The PDK used here is ASAP7 with modified .lib files: the timing, capacitance and power values were changed, while the .lef, .gds and wire RC files are unchanged. All results below are for the modified .lib, and differ from what the original PDK gives.

===== src/rtl/vga_timing_gen_pkg.sv =====
// Shared raster constants and types for the VGA timing path.
// Defaults describe 640x480@60 driven from a 100 MHz clock.
package vga_timing_gen_pkg;

  localparam int CW        = 10;
  localparam int CNT_LIMIT = 1 << CW;

  typedef logic [CW-1:0] coord_t;

  localparam int DEF_CLK_DIV  = 4;
  localparam int DEF_H_ACTIVE = 640;
  localparam int DEF_H_FP     = 16;
  localparam int DEF_H_SYNC   = 96;
  localparam int DEF_H_BP     = 48;
  localparam int DEF_V_ACTIVE = 480;
  localparam int DEF_V_FP     = 10;
  localparam int DEF_V_SYNC   = 2;
  localparam int DEF_V_BP     = 33;

  function automatic int span(
    input int act,
    input int fp,
    input int sync,
    input int bp
  );
    return act + fp + sync + bp;
  endfunction

endpackage


===== src/rtl/vga_timing_gen_raster_counter.sv =====
// One raster axis: wrapping counter plus sync/active decode.
// Decodes describe the post-step value so the caller can register them.
module raster_counter
  import vga_timing_gen_pkg::*;
#(
  parameter int MAX        = 799,
  parameter int SYNC_START = 656,
  parameter int SYNC_LEN   = 96,
  parameter int ACTIVE     = 640
) (
  input  logic   clk,
  input  logic   rst_n,
  input  logic   step,
  output coord_t cnt,
  output logic   sync,
  output logic   active,
  output logic   wrap
);

  localparam int SYNC_END = SYNC_START + SYNC_LEN;

  coord_t cnt_q;
  coord_t nxt;
  logic   at_max;

  assign at_max = cnt_q == coord_t'(MAX);
  assign wrap   = step & at_max;

  always_comb begin
    nxt = cnt_q;
    if (step)
      nxt = at_max ? '0 : cnt_q + coord_t'(1);
  end

  assign cnt    = nxt;
  assign sync   = ({1'b0, nxt} >= 11'(SYNC_START))
                & ({1'b0, nxt} <  11'(SYNC_END));
  assign active = {1'b0, nxt} < 11'(ACTIVE);

  always_ff @(posedge clk or negedge rst_n) begin
    if (!rst_n)
      cnt_q <= '0;
    else
      cnt_q <= nxt;
  end

endmodule


===== src/rtl/vga_timing_gen.sv =====
// Raster timing source: pixel divider, h/v counters, syncs and
// line/frame strobes for the PPU fetch and output stages.
module vga_timing_gen
  import vga_timing_gen_pkg::*;
#(
  parameter int CLK_DIV  = DEF_CLK_DIV,
  parameter int H_ACTIVE = DEF_H_ACTIVE,
  parameter int H_FP     = DEF_H_FP,
  parameter int H_SYNC   = DEF_H_SYNC,
  parameter int H_BP     = DEF_H_BP,
  parameter int V_ACTIVE = DEF_V_ACTIVE,
  parameter int V_FP     = DEF_V_FP,
  parameter int V_SYNC   = DEF_V_SYNC,
  parameter int V_BP     = DEF_V_BP,
  parameter bit SYNC_POL = 1'b0
) (
  input  logic       clk,
  input  logic       reset_n,
  output logic       pix_en,
  output logic       Hsync,
  output logic       Vsync,
  output logic       active,
  output logic [9:0] x,
  output logic [9:0] y,
  output logic       line_start,
  output logic [9:0] next_y,
  output logic       frame_start
);

  localparam int H_TOTAL = span(H_ACTIVE, H_FP, H_SYNC, H_BP);
  localparam int V_TOTAL = span(V_ACTIVE, V_FP, V_SYNC, V_BP);
  localparam int DW      = (CLK_DIV > 1) ? $clog2(CLK_DIV) : 1;

  if (H_TOTAL > CNT_LIMIT || V_TOTAL > CNT_LIMIT) begin : g_bad_total
    $error("vga_timing_gen: raster total exceeds 10-bit counters");
  end
  if (CLK_DIV < 1) begin : g_bad_div
    $error("vga_timing_gen: CLK_DIV must be >= 1");
  end

  logic [DW-1:0] div_q;
  logic [DW-1:0] div_nxt;
  logic          tick;
  logic          run_q;
  logic          step;

  coord_t h_cnt;
  coord_t v_cnt;
  logic   h_sync;
  logic   v_sync;
  logic   h_act;
  logic   v_act;
  logic   h_wrap;
  logic   v_wrap;
  logic   ls_nxt;
  logic   fs_nxt;

  always_comb begin
    div_nxt = div_q + DW'(1);
    if (div_q == DW'(CLK_DIV - 1))
      div_nxt = '0;
  end

  // tick marks the edge that raises pix_en; outputs load on the same edge
  assign tick = div_nxt == DW'(CLK_DIV - 1);
  assign step = tick & run_q;

  raster_counter #(
    .MAX        (H_TOTAL - 1),
    .SYNC_START (H_ACTIVE + H_FP),
    .SYNC_LEN   (H_SYNC),
    .ACTIVE     (H_ACTIVE)
  ) u_h (
    .clk    (clk),
    .rst_n  (reset_n),
    .step   (step),
    .cnt    (h_cnt),
    .sync   (h_sync),
    .active (h_act),
    .wrap   (h_wrap)
  );

  raster_counter #(
    .MAX        (V_TOTAL - 1),
    .SYNC_START (V_ACTIVE + V_FP),
    .SYNC_LEN   (V_SYNC),
    .ACTIVE     (V_ACTIVE)
  ) u_v (
    .clk    (clk),
    .rst_n  (reset_n),
    .step   (h_wrap),
    .cnt    (v_cnt),
    .sync   (v_sync),
    .active (v_act),
    .wrap   (v_wrap)
  );

  assign ls_nxt = (h_cnt == coord_t'(H_ACTIVE))
                & ((v_cnt < coord_t'(V_ACTIVE - 1))
                 | (v_cnt == coord_t'(V_TOTAL - 1)));

  // first pixel after reset shows (0,0) without stepping
  assign fs_nxt = ~run_q | v_wrap;

  always_ff @(posedge clk or negedge reset_n) begin
    if (!reset_n) begin
      div_q       <= '0;
      run_q       <= 1'b0;
      pix_en      <= 1'b0;
      Hsync       <= ~SYNC_POL;
      Vsync       <= ~SYNC_POL;
      active      <= 1'b0;
      x           <= '0;
      y           <= '0;
      line_start  <= 1'b0;
      next_y      <= '0;
      frame_start <= 1'b0;
    end else begin
      div_q  <= div_nxt;
      pix_en <= tick;
      if (tick) begin
        run_q       <= 1'b1;
        Hsync       <= h_sync ? SYNC_POL : ~SYNC_POL;
        Vsync       <= v_sync ? SYNC_POL : ~SYNC_POL;
        active      <= h_act & v_act;
        x           <= h_cnt;
        y           <= v_cnt;
        line_start  <= ls_nxt;
        frame_start <= fs_nxt;
        if (ls_nxt)
          next_y <= (v_cnt == coord_t'(V_TOTAL - 1))
                  ? '0 : v_cnt + coord_t'(1);
      end
    end
  end

endmodule


===== config.mk =====
export PLATFORM = asap7
export DESIGN_NAME = vga_timing_gen
export DESIGN_NICKNAME = d
export VERILOG_FILES = /design/src/rtl/vga_timing_gen_pkg.sv /design/src/rtl/vga_timing_gen_raster_counter.sv /design/src/rtl/vga_timing_gen.sv
export SDC_FILE = /design/constraint.sdc
export NUM_CORES = 1
export LEC_CHECK = 0
export BC_NLDM_LIB_FILES = /design/modified/asap7sc7p5t_AO_RVT_FF_nldm_211120.lib /design/modified/asap7sc7p5t_INVBUF_RVT_FF_nldm_220122.lib /design/modified/asap7sc7p5t_OA_RVT_FF_nldm_211120.lib /design/modified/asap7sc7p5t_SIMPLE_RVT_FF_nldm_211120.lib /design/modified/asap7sc7p5t_SEQ_RVT_FF_nldm_220123.lib
export BUFFER_PORTS_ARGS = -buffer_cell BUFx3_ASAP7_75t_R
export CORE_ASPECT_RATIO = 1.75
export CORE_UTILIZATION = 40
export CORNER = BC
export CTS_CLUSTER_SIZE = 12
export DETAILED_ROUTE_END_ITERATION = 6
export GPL_ROUTABILITY_DRIVEN = 0
export GPL_TIMING_DRIVEN = 0
export SLEW_MARGIN = 20
export SYNTH_ARGS = -nofsm -noshare
export SYNTH_HDL_FRONTEND = slang
export SYNTH_SLANG_ARGS = --single-unit

===== constraint.sdc =====
# times in ps, capacitances in fF
create_clock -name clk -period 610 [get_ports clk]
set_clock_uncertainty 20 [all_clocks]
set_input_delay 61 -clock clk [delete_from_list [all_inputs] [get_ports clk]]
set_output_delay 61 -clock clk [all_outputs]
set_load 1 [all_outputs]

===== asap7_excerpts/config.mk =====
# Some lines of asap7/config.mk
# A value set with ?= is a default, which the design's own settings replace.
export DONT_USE_CELLS          = *x1p*_ASAP7* *xp*_ASAP7*
export DONT_USE_CELLS          += SDF* ICG*
export IO_PLACER_H             ?= M4
export IO_PLACER_V             ?= M5
export PLACE_DENSITY ?= 0.60
export MIN_ROUTING_LAYER       ?= M2
export MIN_CLK_ROUTING_LAYER   ?= M4
export MAX_ROUTING_LAYER       ?= M7

===== asap7_excerpts/tech.lef =====
# Some lines of asap7/lef/asap7_tech_1x_201209.lef
LAYER M2
  TYPE ROUTING ;
  DIRECTION HORIZONTAL ;
  WIDTH 0.018 ;
  PITCH 0.045 0.036 ;
END M2
LAYER M3
  TYPE ROUTING ;
  DIRECTION VERTICAL ;
  PITCH 0.036 ;
  WIDTH 0.018 ;
END M3
LAYER M4
  TYPE ROUTING ;
  DIRECTION HORIZONTAL ;
  PITCH 0.048 ;
  WIDTH 0.024 ;
END M4
LAYER M5
  TYPE ROUTING ;
  DIRECTION VERTICAL ;
  PITCH 0.048 ;
  WIDTH 0.024 ;
END M5
LAYER M6
  TYPE ROUTING ;
  DIRECTION HORIZONTAL ;
  PITCH 0.064 ;
  WIDTH 0.032 ;
END M6
LAYER M7
  TYPE ROUTING ;
  DIRECTION VERTICAL ;
  PITCH 0.064 ;
  WIDTH 0.032 ;
  TYPE ROUTING ;
  DIRECTION VERTICAL ;
END M7
# Some lines of asap7/lef/asap7sc7p5t_28_R_1x_220121a.lef
SITE asap7sc7p5t
  CLASS CORE ;
  SIZE 0.054 BY 0.270 ;
END asap7sc7p5t

===== asap7_excerpts/setRC.tcl =====
# Some lines of asap7/setRC.tcl
# Resistance in kohm and capacitance in fF, per um of wire. Final timing uses extracted values instead.
set_layer_rc -layer M2 -resistance 4.62311E-02 -capacitance 1.84542E-01
set_layer_rc -layer M3 -resistance 3.63251E-02 -capacitance 1.53955E-01
set_layer_rc -layer M4 -resistance 2.03083E-02 -capacitance 1.89434E-01
set_layer_rc -layer M5 -resistance 1.93005E-02 -capacitance 1.71593E-01
set_layer_rc -layer M6 -resistance 1.18619E-02 -capacitance 1.76146E-01
set_layer_rc -layer M7 -resistance 1.25311E-02 -capacitance 1.47030E-01
set_wire_rc -signal -resistance 3.23151E-02 -capacitance 1.73323E-01
set_wire_rc -clock -resistance 5.13971E-02 -capacitance 1.44549E-01

===== asap7_excerpts/modified/cells.lib =====
/* modified .lib: these are not the original PDK's values */
/* Excerpt of the modified library that the flow read. It holds, for a selection of cell families,
   the type with the most instances after synthesis. It also covers part of the worst setup path
   after synthesis. Delay tables are given for some arcs of that path, cut to the rows and columns
   near its slews and loads. Further tables are examples, with their first few index points only.
   Units and nominal conditions, the same in each file, are given once. Everything else is left out.
   */
/* /design/modified/asap7sc7p5t_AO_RVT_FF_nldm_211120.lib (modified) */
library (asap7sc7p5t_AO_RVT_FF_nldm_211120) {
  delay_model : table_lookup;
  capacitive_load_unit (1,ff);
  leakage_power_unit : "1pW";
  time_unit : "1ps";
  voltage_unit : "1V";
  input_threshold_pct_fall : 50;
  input_threshold_pct_rise : 50;
  nom_voltage : 0.77;
  output_threshold_pct_fall : 50;
  output_threshold_pct_rise : 50;
  slew_lower_threshold_pct_fall : 10;
  slew_lower_threshold_pct_rise : 10;
  slew_upper_threshold_pct_fall : 90;
  slew_upper_threshold_pct_rise : 90;
  lu_table_template (delay_template_7x7_x1) {
    variable_1 : input_net_transition;
    variable_2 : total_output_net_capacitance;
  }
  power_lut_template (power_template_7x7_x1) {
    variable_1 : input_transition_time;
    variable_2 : total_output_net_capacitance;
  }
  cell (AO21x1_ASAP7_75t_R) {
    area : 0.08748;
    leakage_power () {
      value : 120.562;
    }
    pin (Y) {
      direction : output;
      function : "(A1 * A2) + (B)";
      max_capacitance : 46.08;
      timing () {
        related_pin : "A2";
        timing_sense : positive_unate;
        timing_type : combinational;
        cell_fall (delay_template_7x7_x1) {
          index_1 ("20, 40");
          index_2 ("2.88, 5.76, 11.52");
          values ( \
            "26.0604, 33.7303, 48.6161", \
            "30.2568, 38.0945, 53.0581" \
          );
        }
      }
      internal_power () {
        related_pin : "B";
        when : "(!A1 * !A2)";
        rise_power (power_template_7x7_x1) {
          index_1 ("5, 10");
          index_2 ("0.72, 1.44");
          values ( \
            "0.174388, 0.182592", \
            "0.166015, 0.172766" \
          );
        }
      }
    }
    pin (A1) {
      direction : input;
      capacitance : 0.427806;
      rise_capacitance : 0.427806;
      fall_capacitance : 0.422002;
    }
    pin (A2) {
      direction : input;
      capacitance : 0.437579;
      rise_capacitance : 0.437579;
      fall_capacitance : 0.437461;
    }
    pin (B) {
      direction : input;
      capacitance : 0.437779;
      rise_capacitance : 0.432504;
      fall_capacitance : 0.437779;
    }
  }
}
/* /design/modified/asap7sc7p5t_INVBUF_RVT_FF_nldm_220122.lib (modified) */
library (asap7sc7p5t_INVBUF_RVT_FF_nldm_211120) {
  lu_table_template (delay_template_7x7_x1) {
    variable_1 : input_net_transition;
    variable_2 : total_output_net_capacitance;
  }
  power_lut_template (power_template_7x7_x1) {
    variable_1 : input_transition_time;
    variable_2 : total_output_net_capacitance;
  }
  cell (BUFx2_ASAP7_75t_R) {
    area : 0.0729;
    leakage_power () {
      value : 131.338;
    }
    pin (Y) {
      direction : output;
      function : "A";
      max_capacitance : 92.16;
    }
    pin (A) {
      direction : input;
      capacitance : 0.455863;
      rise_capacitance : 0.455863;
      fall_capacitance : 0.455598;
    }
  }
  cell (BUFx3_ASAP7_75t_R) {
    area : 0.08748;
    pin (Y) {
      direction : output;
      function : "A";
      max_capacitance : 92.16;
      timing () {
        related_pin : "A";
        timing_sense : positive_unate;
        timing_type : combinational;
        cell_fall (delay_template_7x7_x1) {
          index_1 ("5, 10, 20, 40");
          index_2 ("2.88, 5.76");
          values ( \
            "11.8557, 14.1918", \
            "13.2447, 15.5749", \
            "15.8939, 18.2286", \
            "19.9464, 22.3846" \
          );
        }
      }
    }
    pin (A) {
      direction : input;
      capacitance : 0.547875;
      rise_capacitance : 0.547759;
      fall_capacitance : 0.547875;
    }
  }
  cell (INVx1_ASAP7_75t_R) {
    area : 0.04374;
    leakage_power () {
      value : 72.0818;
    }
    pin (Y) {
      direction : output;
      function : "!A";
      max_capacitance : 46.08;
      timing () {
        related_pin : "A";
        timing_sense : negative_unate;
        timing_type : combinational;
        cell_rise (delay_template_7x7_x1) {
          index_1 ("5, 10, 20");
          index_2 ("0.72, 1.44, 2.88");
          values ( \
            "4.99362, 6.89237, 10.6104", \
            "6.41468, 8.50924, 12.2106", \
            "8.42575, 11.208, 15.5921" \
          );
        }
      }
      internal_power () {
        related_pin : "A";
        rise_power (power_template_7x7_x1) {
          index_1 ("5, 10");
          index_2 ("0.72, 1.44, 2.88");
          values ( \
            "0.170164, 0.175253, 0.179429", \
            "0.163839, 0.166902, 0.170002" \
          );
        }
      }
    }
    pin (A) {
      direction : input;
      capacitance : 0.512787;
      rise_capacitance : 0.512759;
      fall_capacitance : 0.512787;
    }
  }
}
/* /design/modified/asap7sc7p5t_OA_RVT_FF_nldm_211120.lib (modified) */
library (asap7sc7p5t_OA_RVT_FF_nldm_211120) {
  lu_table_template (delay_template_7x7_x1) {
    variable_1 : input_net_transition;
    variable_2 : total_output_net_capacitance;
  }
  cell (OA21x2_ASAP7_75t_R) {
    area : 0.10206;
    leakage_power () {
      value : 175.222;
    }
    pin (Y) {
      direction : output;
      function : "(A1 * B) + (A2 * B)";
      max_capacitance : 92.16;
      timing () {
        related_pin : "A1";
        timing_sense : positive_unate;
        timing_type : combinational;
        cell_rise (delay_template_7x7_x1) {
          index_1 ("40, 80, 160");
          index_2 ("1.44, 2.88, 5.76");
          values ( \
            "25.194, 27.8884, 32.4781", \
            "30.9135, 33.6444, 38.1943", \
            "38.2374, 41.1943, 45.9005" \
          );
        }
      }
    }
    pin (A1) {
      direction : input;
      capacitance : 0.469951;
      rise_capacitance : 0.463691;
      fall_capacitance : 0.469951;
    }
    pin (A2) {
      direction : input;
      capacitance : 0.492852;
      rise_capacitance : 0.492852;
      fall_capacitance : 0.4928;
    }
    pin (B) {
      direction : input;
      capacitance : 0.483604;
      rise_capacitance : 0.483604;
      fall_capacitance : 0.478232;
    }
  }
}
/* /design/modified/asap7sc7p5t_SIMPLE_RVT_FF_nldm_211120.lib (modified) */
library (asap7sc7p5t_SIMPLE_RVT_FF_nldm_250407) {
  lu_table_template (delay_template_7x7) {
    variable_1 : input_net_transition;
    variable_2 : total_output_net_capacitance;
  }
  cell (AND2x2_ASAP7_75t_R) {
    area : 0.08748;
    cell_leakage_power : 141.654;
    leakage_power () {
      value : 141.654;
    }
    pin (Y) {
      direction : output;
      function : "(A * B)";
      max_capacitance : 92.16;
      timing () {
        related_pin : "A";
        timing_sense : positive_unate;
        timing_type : combinational;
        cell_rise (delay_template_7x7) {
          index_1 ("5, 10");
          index_2 ("1.44, 2.88, 5.76");
          values ( \
            "16.1258, 18.887, 23.6501", \
            "17.2021, 19.9607, 24.7176" \
          );
        }
      }
    }
    pin (A) {
      direction : input;
      capacitance : 0.576838;
      rise_capacitance : 0.576838;
      fall_capacitance : 0.565321;
    }
    pin (B) {
      direction : input;
      capacitance : 0.588551;
      rise_capacitance : 0.587662;
      fall_capacitance : 0.588551;
    }
  }
  cell (NAND2x1_ASAP7_75t_R) {
    area : 0.08748;
    cell_leakage_power : 159.92;
    leakage_power () {
      value : 159.92;
    }
    pin (Y) {
      direction : output;
      function : "(!A) + (!B)";
      max_capacitance : 46.08;
      timing () {
        related_pin : "A";
        timing_sense : negative_unate;
        timing_type : combinational;
        cell_rise (delay_template_7x7) {
          index_1 ("5, 10");
          index_2 ("0.72, 1.44");
          values ( \
            "9.77122, 12.2941", \
            "11.8364, 14.3743" \
          );
        }
      }
    }
    pin (A) {
      direction : input;
      capacitance : 0.744496;
      rise_capacitance : 0.744496;
      fall_capacitance : 0.721264;
    }
    pin (B) {
      direction : input;
      capacitance : 0.745579;
      rise_capacitance : 0.744469;
      fall_capacitance : 0.745579;
    }
  }
  cell (NOR2x1_ASAP7_75t_R) {
    area : 0.08748;
    cell_leakage_power : 110.095;
    leakage_power () {
      value : 110.095;
    }
    pin (Y) {
      direction : output;
      function : "(!A * !B)";
      max_capacitance : 46.08;
      timing () {
        related_pin : "A";
        timing_sense : negative_unate;
        timing_type : combinational;
        cell_rise (delay_template_7x7) {
          index_1 ("5, 10, 20");
          index_2 ("0.72, 1.44");
          values ( \
            "7.89409, 10.0919", \
            "9.31204, 11.58", \
            "11.1388, 13.8429" \
          );
        }
      }
    }
    pin (A) {
      direction : input;
      capacitance : 0.893341;
      rise_capacitance : 0.863255;
      fall_capacitance : 0.893341;
    }
    pin (B) {
      direction : input;
      capacitance : 0.905436;
      rise_capacitance : 0.905436;
      fall_capacitance : 0.903829;
    }
  }
  cell (OR4x1_ASAP7_75t_R) {
    area : 0.10206;
    pin (Y) {
      direction : output;
      function : "(A) + (B) + (C) + (D)";
      max_capacitance : 46.08;
      timing () {
        related_pin : "B";
        timing_sense : positive_unate;
        timing_type : combinational;
        cell_fall (delay_template_7x7) {
          index_1 ("5, 10, 20");
          index_2 ("1.44, 2.88");
          values ( \
            "34.0744, 40.0927", \
            "35.2785, 41.2957", \
            "38.009, 44.0291" \
          );
        }
      }
    }
    pin (A) {
      direction : input;
      capacitance : 0.433574;
      rise_capacitance : 0.433574;
      fall_capacitance : 0.432551;
    }
    pin (B) {
      direction : input;
      capacitance : 0.405006;
      rise_capacitance : 0.397415;
      fall_capacitance : 0.405006;
    }
    pin (C) {
      direction : input;
      capacitance : 0.40414;
      rise_capacitance : 0.39578;
      fall_capacitance : 0.40414;
    }
    pin (D) {
      direction : input;
      capacitance : 0.416092;
      rise_capacitance : 0.407002;
      fall_capacitance : 0.416092;
    }
  }
  cell (OR5x1_ASAP7_75t_R) {
    area : 0.11664;
    cell_leakage_power : 75.6273;
    leakage_power () {
      value : 75.6273;
    }
    pin (Y) {
      direction : output;
      function : "(A) + (B) + (C) + (D) + (E)";
      max_capacitance : 46.08;
    }
    pin (A) {
      direction : input;
      capacitance : 0.374444;
      rise_capacitance : 0.374444;
      fall_capacitance : 0.373188;
    }
    pin (B) {
      direction : input;
      capacitance : 0.344835;
      rise_capacitance : 0.337315;
      fall_capacitance : 0.344835;
    }
    pin (C) {
      direction : input;
      capacitance : 0.343513;
      rise_capacitance : 0.335628;
      fall_capacitance : 0.343513;
    }
    pin (D) {
      direction : input;
      capacitance : 0.343781;
      rise_capacitance : 0.335283;
      fall_capacitance : 0.343781;
    }
    pin (E) {
      direction : input;
      capacitance : 0.370688;
      rise_capacitance : 0.36165;
      fall_capacitance : 0.370688;
    }
  }
  cell (TIEHIx1_ASAP7_75t_R) {
    area : 0.04374;
    cell_leakage_power : 1.59132;
    leakage_power () {
      value : 1.59132;
    }
    pin (H) {
      direction : output;
      function : "1";
    }
  }
  cell (XNOR2x2_ASAP7_75t_R) {
    area : 0.16038;
    cell_leakage_power : 200.675;
    leakage_power () {
      value : 200.675;
    }
    pin (Y) {
      direction : output;
      function : "(A * B) + (!A * !B)";
      max_capacitance : 92.16;
      timing () {
        related_pin : "A";
        timing_sense : non_unate;
        timing_type : combinational;
        cell_rise (delay_template_7x7) {
          index_1 ("5, 10");
          index_2 ("1.44, 2.88, 5.76");
          values ( \
            "23.4309, 25.9931, 30.5931", \
            "24.7365, 27.3048, 31.9001" \
          );
        }
      }
    }
    pin (A) {
      direction : input;
      capacitance : 1.08224;
      rise_capacitance : 1.07583;
      fall_capacitance : 1.08224;
    }
    pin (B) {
      direction : input;
      capacitance : 1.01434;
      rise_capacitance : 1.01434;
      fall_capacitance : 0.918217;
    }
  }
}
/* /design/modified/asap7sc7p5t_SEQ_RVT_FF_nldm_220123.lib (modified) */
library (asap7sc7p5t_SEQ_RVT_FF_nldm_220123) {
  lu_table_template (delay_template_7x7) {
    variable_1 : input_net_transition;
    variable_2 : total_output_net_capacitance;
  }
  power_lut_template (passive_power_template_7x1) {
    variable_1 : input_transition_time;
  }
  cell (DFFASRHQNx1_ASAP7_75t_R) {
    area : 0.37908;
    leakage_power () {
      value : 369.902;
    }
    pin (QN) {
      direction : output;
      function : "IQN";
      max_capacitance : 46.08;
      timing () {
        related_pin : "CLK";
        timing_sense : non_unate;
        timing_type : rising_edge;
        cell_fall (delay_template_7x7) {
          index_1 ("5, 10, 20");
          index_2 ("2.88, 5.76, 11.52");
          values ( \
            "51.8998, 62.5928, 79.8375", \
            "53.6069, 64.2966, 81.5407", \
            "56.72, 67.4103, 84.6514" \
          );
        }
      }
    }
    pin (CLK) {
      direction : input;
      capacitance : 0.387427;
      rise_capacitance : 0.387427;
      fall_capacitance : 0.387278;
      internal_power () {
        when : "(!D * !RESETN * !SETN * !QN)";
        rise_power (passive_power_template_7x1) {
          index_1 ("5, 10");
          values ( \
            "0.357915, 0.352736" \
          );
        }
      }
    }
    pin (D) {
      direction : input;
      capacitance : 0.48004;
      rise_capacitance : 0.48004;
      fall_capacitance : 0.477793;
    }
    pin (RESETN) {
      direction : input;
      capacitance : 0.61824;
      rise_capacitance : 0.61824;
      fall_capacitance : 0.616233;
    }
    pin (SETN) {
      direction : input;
      capacitance : 0.896634;
      rise_capacitance : 0.894825;
      fall_capacitance : 0.896634;
    }
    ff (IQN,IQNN) {
      clear : "!SETN";
      clocked_on : "CLK";
      next_state : "!D";
      preset : "!RESETN";
    }
  }
}

Results with the modified .lib:
[Use of the excerpt's cells after synthesis]
Instances and area
  DFFASRHQNx1: number 59, area of all instances 22.366 um^2
  INVx1: number 53, area of all instances 2.318 um^2
  AO21x1: number 24, area of all instances 2.100 um^2
  AND2x2: number 20, area of all instances 1.750 um^2
  BUFx2: number 15, area of all instances 1.094 um^2
  XNOR2x2: number 11, area of all instances 1.764 um^2
  NOR2x1: number 11, area of all instances 0.962 um^2
  OA21x2: number 10, area of all instances 1.021 um^2
  OR5x1: number 8, area of all instances 0.933 um^2
  NAND2x1: number 8, area of all instances 0.700 um^2
  OR4x1: number 7, area of all instances 0.714 um^2
  BUFx3: number 3, area of all instances 0.262 um^2
  TIEHIx1: number 1, area of all instances 0.044 um^2
  types not in the excerpt (26): number 88, area of all instances 11.110 um^2
  total: number 318, area of all instances 47.137 um^2

[Slew, load and delay along the worst setup path after synthesis]
No wires, ideal clock.
Launch
  path type: register to register
  clock arrival at the launching flip-flop: 0.0 ps
Arcs
  DFFASRHQNx1: pins CLK->QN, transitions rise->fall, input transition 0.0 ps, load 3.15 fF, arc delay 51.2 ps, output arrival 51.2 ps
  OR4x1: pins D->Y, transitions fall->fall, input transition 31.2 ps, load 1.97 fF, arc delay 43.2 ps, output arrival 94.4 ps
  OR5x1: pins E->Y, transitions fall->fall, input transition 21.3 ps, load 0.55 fF, arc delay 42.5 ps, output arrival 136.9 ps
  BUFx3: pins A->Y, transitions fall->fall, input transition 13.6 ps, load 4.00 fF, arc delay 15.1 ps, output arrival 152.0 ps
  OR4x1: pins B->Y, transitions fall->fall, input transition 8.7 ps, load 2.68 fF, arc delay 40.1 ps, output arrival 192.2 ps
  AO21x1: pins A2->Y, transitions fall->fall, input transition 25.3 ps, load 3.52 fF, arc delay 28.9 ps, output arrival 221.0 ps
  AO211x2: pins A2->Y, transitions fall->fall, input transition 22.8 ps, load 0.91 fF, arc delay 21.5 ps, output arrival 242.6 ps
  BUFx3: pins A->Y, transitions fall->fall, input transition 7.3 ps, load 4.31 fF, arc delay 13.7 ps, output arrival 256.2 ps
  AOI22x1: pins A1->Y, transitions fall->rise, input transition 9.0 ps, load 5.25 fF, arc delay 24.2 ps, output arrival 280.4 ps
  OA21x2: pins A1->Y, transitions rise->rise, input transition 41.9 ps, load 0.48 fF, arc delay 23.7 ps, output arrival 304.1 ps
At the end point
  arrival: 304.1 ps
  required time: 573.7 ps
  path slack: 269.6 ps

Results with the modified .lib:
==> run metrics <==
status complete, no violations; worst reg2reg path depth 9; DRC 0; die area 167.0 sq um; Setup Viol. Count Final 0; critical path launch point run_q; CP Launch Type register; worst endpoint required time 612 ps; # Max-Cap Violations 0; wire length on M2 304 microns; pwr dens 3667 nW/um^2; pre-CTS setup slack 242.3 ps; Avg WL per Cell 1.765 microns; Mapped Avg Cell Area 0.1482 sq um; H-tree Lvls 3; 1st-pass router iterations 4; initial core utilization 41.17%; Final Net Count 426; share of flip-flops with an asynchronous set or reset 100.0%; Final ANT Viol Nets 0; n_diodes 0; Cell Rows 52; max_slew headroom 66.98%; largest net degree at the start of global routing 60; VDD IR-drop max 0.0009454 V; critical path class register to register; leakage 50.41 nW; CTS sink count 59; R2R Setup Slk 240 ps; total track usage 7.397%; post_cts resized 0; Yosys reg bits 59; worst-margin pin slew 105.7 ps; clk buf depth 2; vias in the first global route 3129; setup_tns 0 ps; Synth cell types 39; slowest CP cell DFFASRHQNx1; Worst setup endpoint next_y[7]; via count 3232; share of cells above drive strength 1 34.03%; CP Capture Type register; Layout area overhead 22.92%; worst r2r dst next_y[7]; CTS tree done; I/O pin cnt 38; CTS clk-pin slew, worst paths 12 ps; total routed wirelength 941 microns; R2R Path Start run_q; hpwl dp 715.1 microns; M4 layer wire length in the routed design 53 microns; Die Wd 10.21 microns; min Tclk post-route 370.2 ps; Max Fclk 2701 MHz; fin. max-slew vios 0; First DRT Iteration DRCs 52; Final Util 50.61%; CTS Buf Count 9; Post-Syn Instances 318; DIE HEIGHT 16.36 microns; Setup Buffers After CTS 0; RSZ-0062 raised after global routing no; Synth Flop Type DFFASRHQNx1; Crit. path cell count 9; YS warnings 1; final instance area 57.94 sq um; final worst-path cycle share 60.69%; Worst Hold Slack 9.616 ps; CTS Root Cell BUFx4; CP top delay family simple AND/OR/NAND/NOR gates; mapped cell area 47.14 sq um; CP max stage delay 58 ps; Placeable Area 114.5 sq um; final setup margin 239.8 ps; most frequent cells in the layout DFFASRHQNx1, TIEHIx1, INVx1; post-synthesis sequential area ratio 47.45%; wire length on M3 548 microns; Placement Cell Area 55.94 sq um; global-route wire length before repair 1.520 mm; crit-path cells OR4x1, OR5x1, BUFx3, OR4x1, AO21x1, AO211x2, BUFx3, AOI22x1, OA21x2; IO Port Bufs 37; later-pin clock latency in the skew report 37 ps; Hold Violations, Final 0; via/cell ratio 6.064; Post-CTS Hold Fix Bufs 0; Hold Crit Class input pin to async pin; CP Max Fanout 10; WP buf/inv 2; GRT overflow 0; Crit path arrival time 372 ps
-- per-stage QoR --
stage               power (mW)  cells
floorplan              0.09829    376
global placement        0.1008    517
detailed placement      0.1008    517
CTS                     0.2139    533
global route            0.2189    533
finish                  0.2125    533
-- power by group --
group,leakage [nW],internal [mW],total (mW),switching [mW]
Clock,2.43,0.0706,0.114,0.0432
Sequential,12.1,0.0936,0.0936,0
Combinational,35.9,0.000159,0.00517,0.00497
-- layout make-up --
cell class / count / area [sq um]
buffer: 19 / 1.502
fill: 660 / 56.54
tie: 59 / 2.581
inverter: 54 / 2.377
timing repair buffer: 37 / 3.237
clock buffer: 16 / 1.997
sequential: 59 / 22.37
multi-input combinational: 185 / 20.85
tap: 104 / 3.033
-- worst min path at each step --
stage / endpoint / slack [ps] / depth (start not counted)
3_3_place_gp: div_q[0] / 12 / 0
6_report: x[5] / 10 / 1
4_1_cts: x[5] / 12 / 1
5_1_grt: x[5] / 12 / 1
2_1_floorplan: div_q[0] / 10 / 0
3_5_place_dp: div_q[0] / 12 / 0
-- sequential cells by signal, summed over array words and instances, names as in the netlist --
signal,flops
u_h.cnt_q,10
y,10
pix_en,1
active,1
Vsync,1
u_v.cnt_q,10
frame_start,1
x,10
div_q,2
next_y,10
line_start,1
run_q,1
Hsync,1
-- per-layer routing --
layer,track usage (%),share of wire [%],vias to the layer above
M2,13.50,32,1840
M7,0,0,-
M4,2.176,5.6,34
M1,-,-,1229
M5,2.873,3.6,0
M6,0,0,0
M3,17.12,58,129
-- Yosys cell counts (6+ instances only) --
| cell | number | share of area (%) |
|---|---|---|
| INVx1 | 53 | 4.9 |
| OR2x2 | 8 | 1.5 |
| NAND2x1 | 8 | 1.5 |
| DFFASRHQNx1 | 59 | 47 |
| BUFx2 | 15 | 2.3 |
| NOR2x1 | 11 | 2.0 |
| OR3x1 | 8 | 1.5 |
| AND5x1 | 6 | 1.5 |
| OA21x2 | 10 | 2.2 |
| XNOR2x2 | 11 | 3.7 |
| OR4x1 | 7 | 1.5 |
| AND3x1 | 7 | 1.3 |
| XOR2x2 | 10 | 3.4 |
| OR5x1 | 8 | 2.0 |
| AO221x1 | 8 | 2.5 |
| AO21x1 | 24 | 4.5 |
| AOI21x1 | 8 | 2.0 |
| AND2x2 | 20 | 3.7 |
-- cells by family after synthesis --
family	count (synthesis)	synth area share, %
other	1	0.09279
flip-flops	59	47.45
AO/OA/AOI/OAI	69	16.98
XOR/XNOR	21	7.145
AND/OR/NAND/NOR	95	20.11
buffers and inverters	73	8.228
Power figures use the tool's default switching activity.
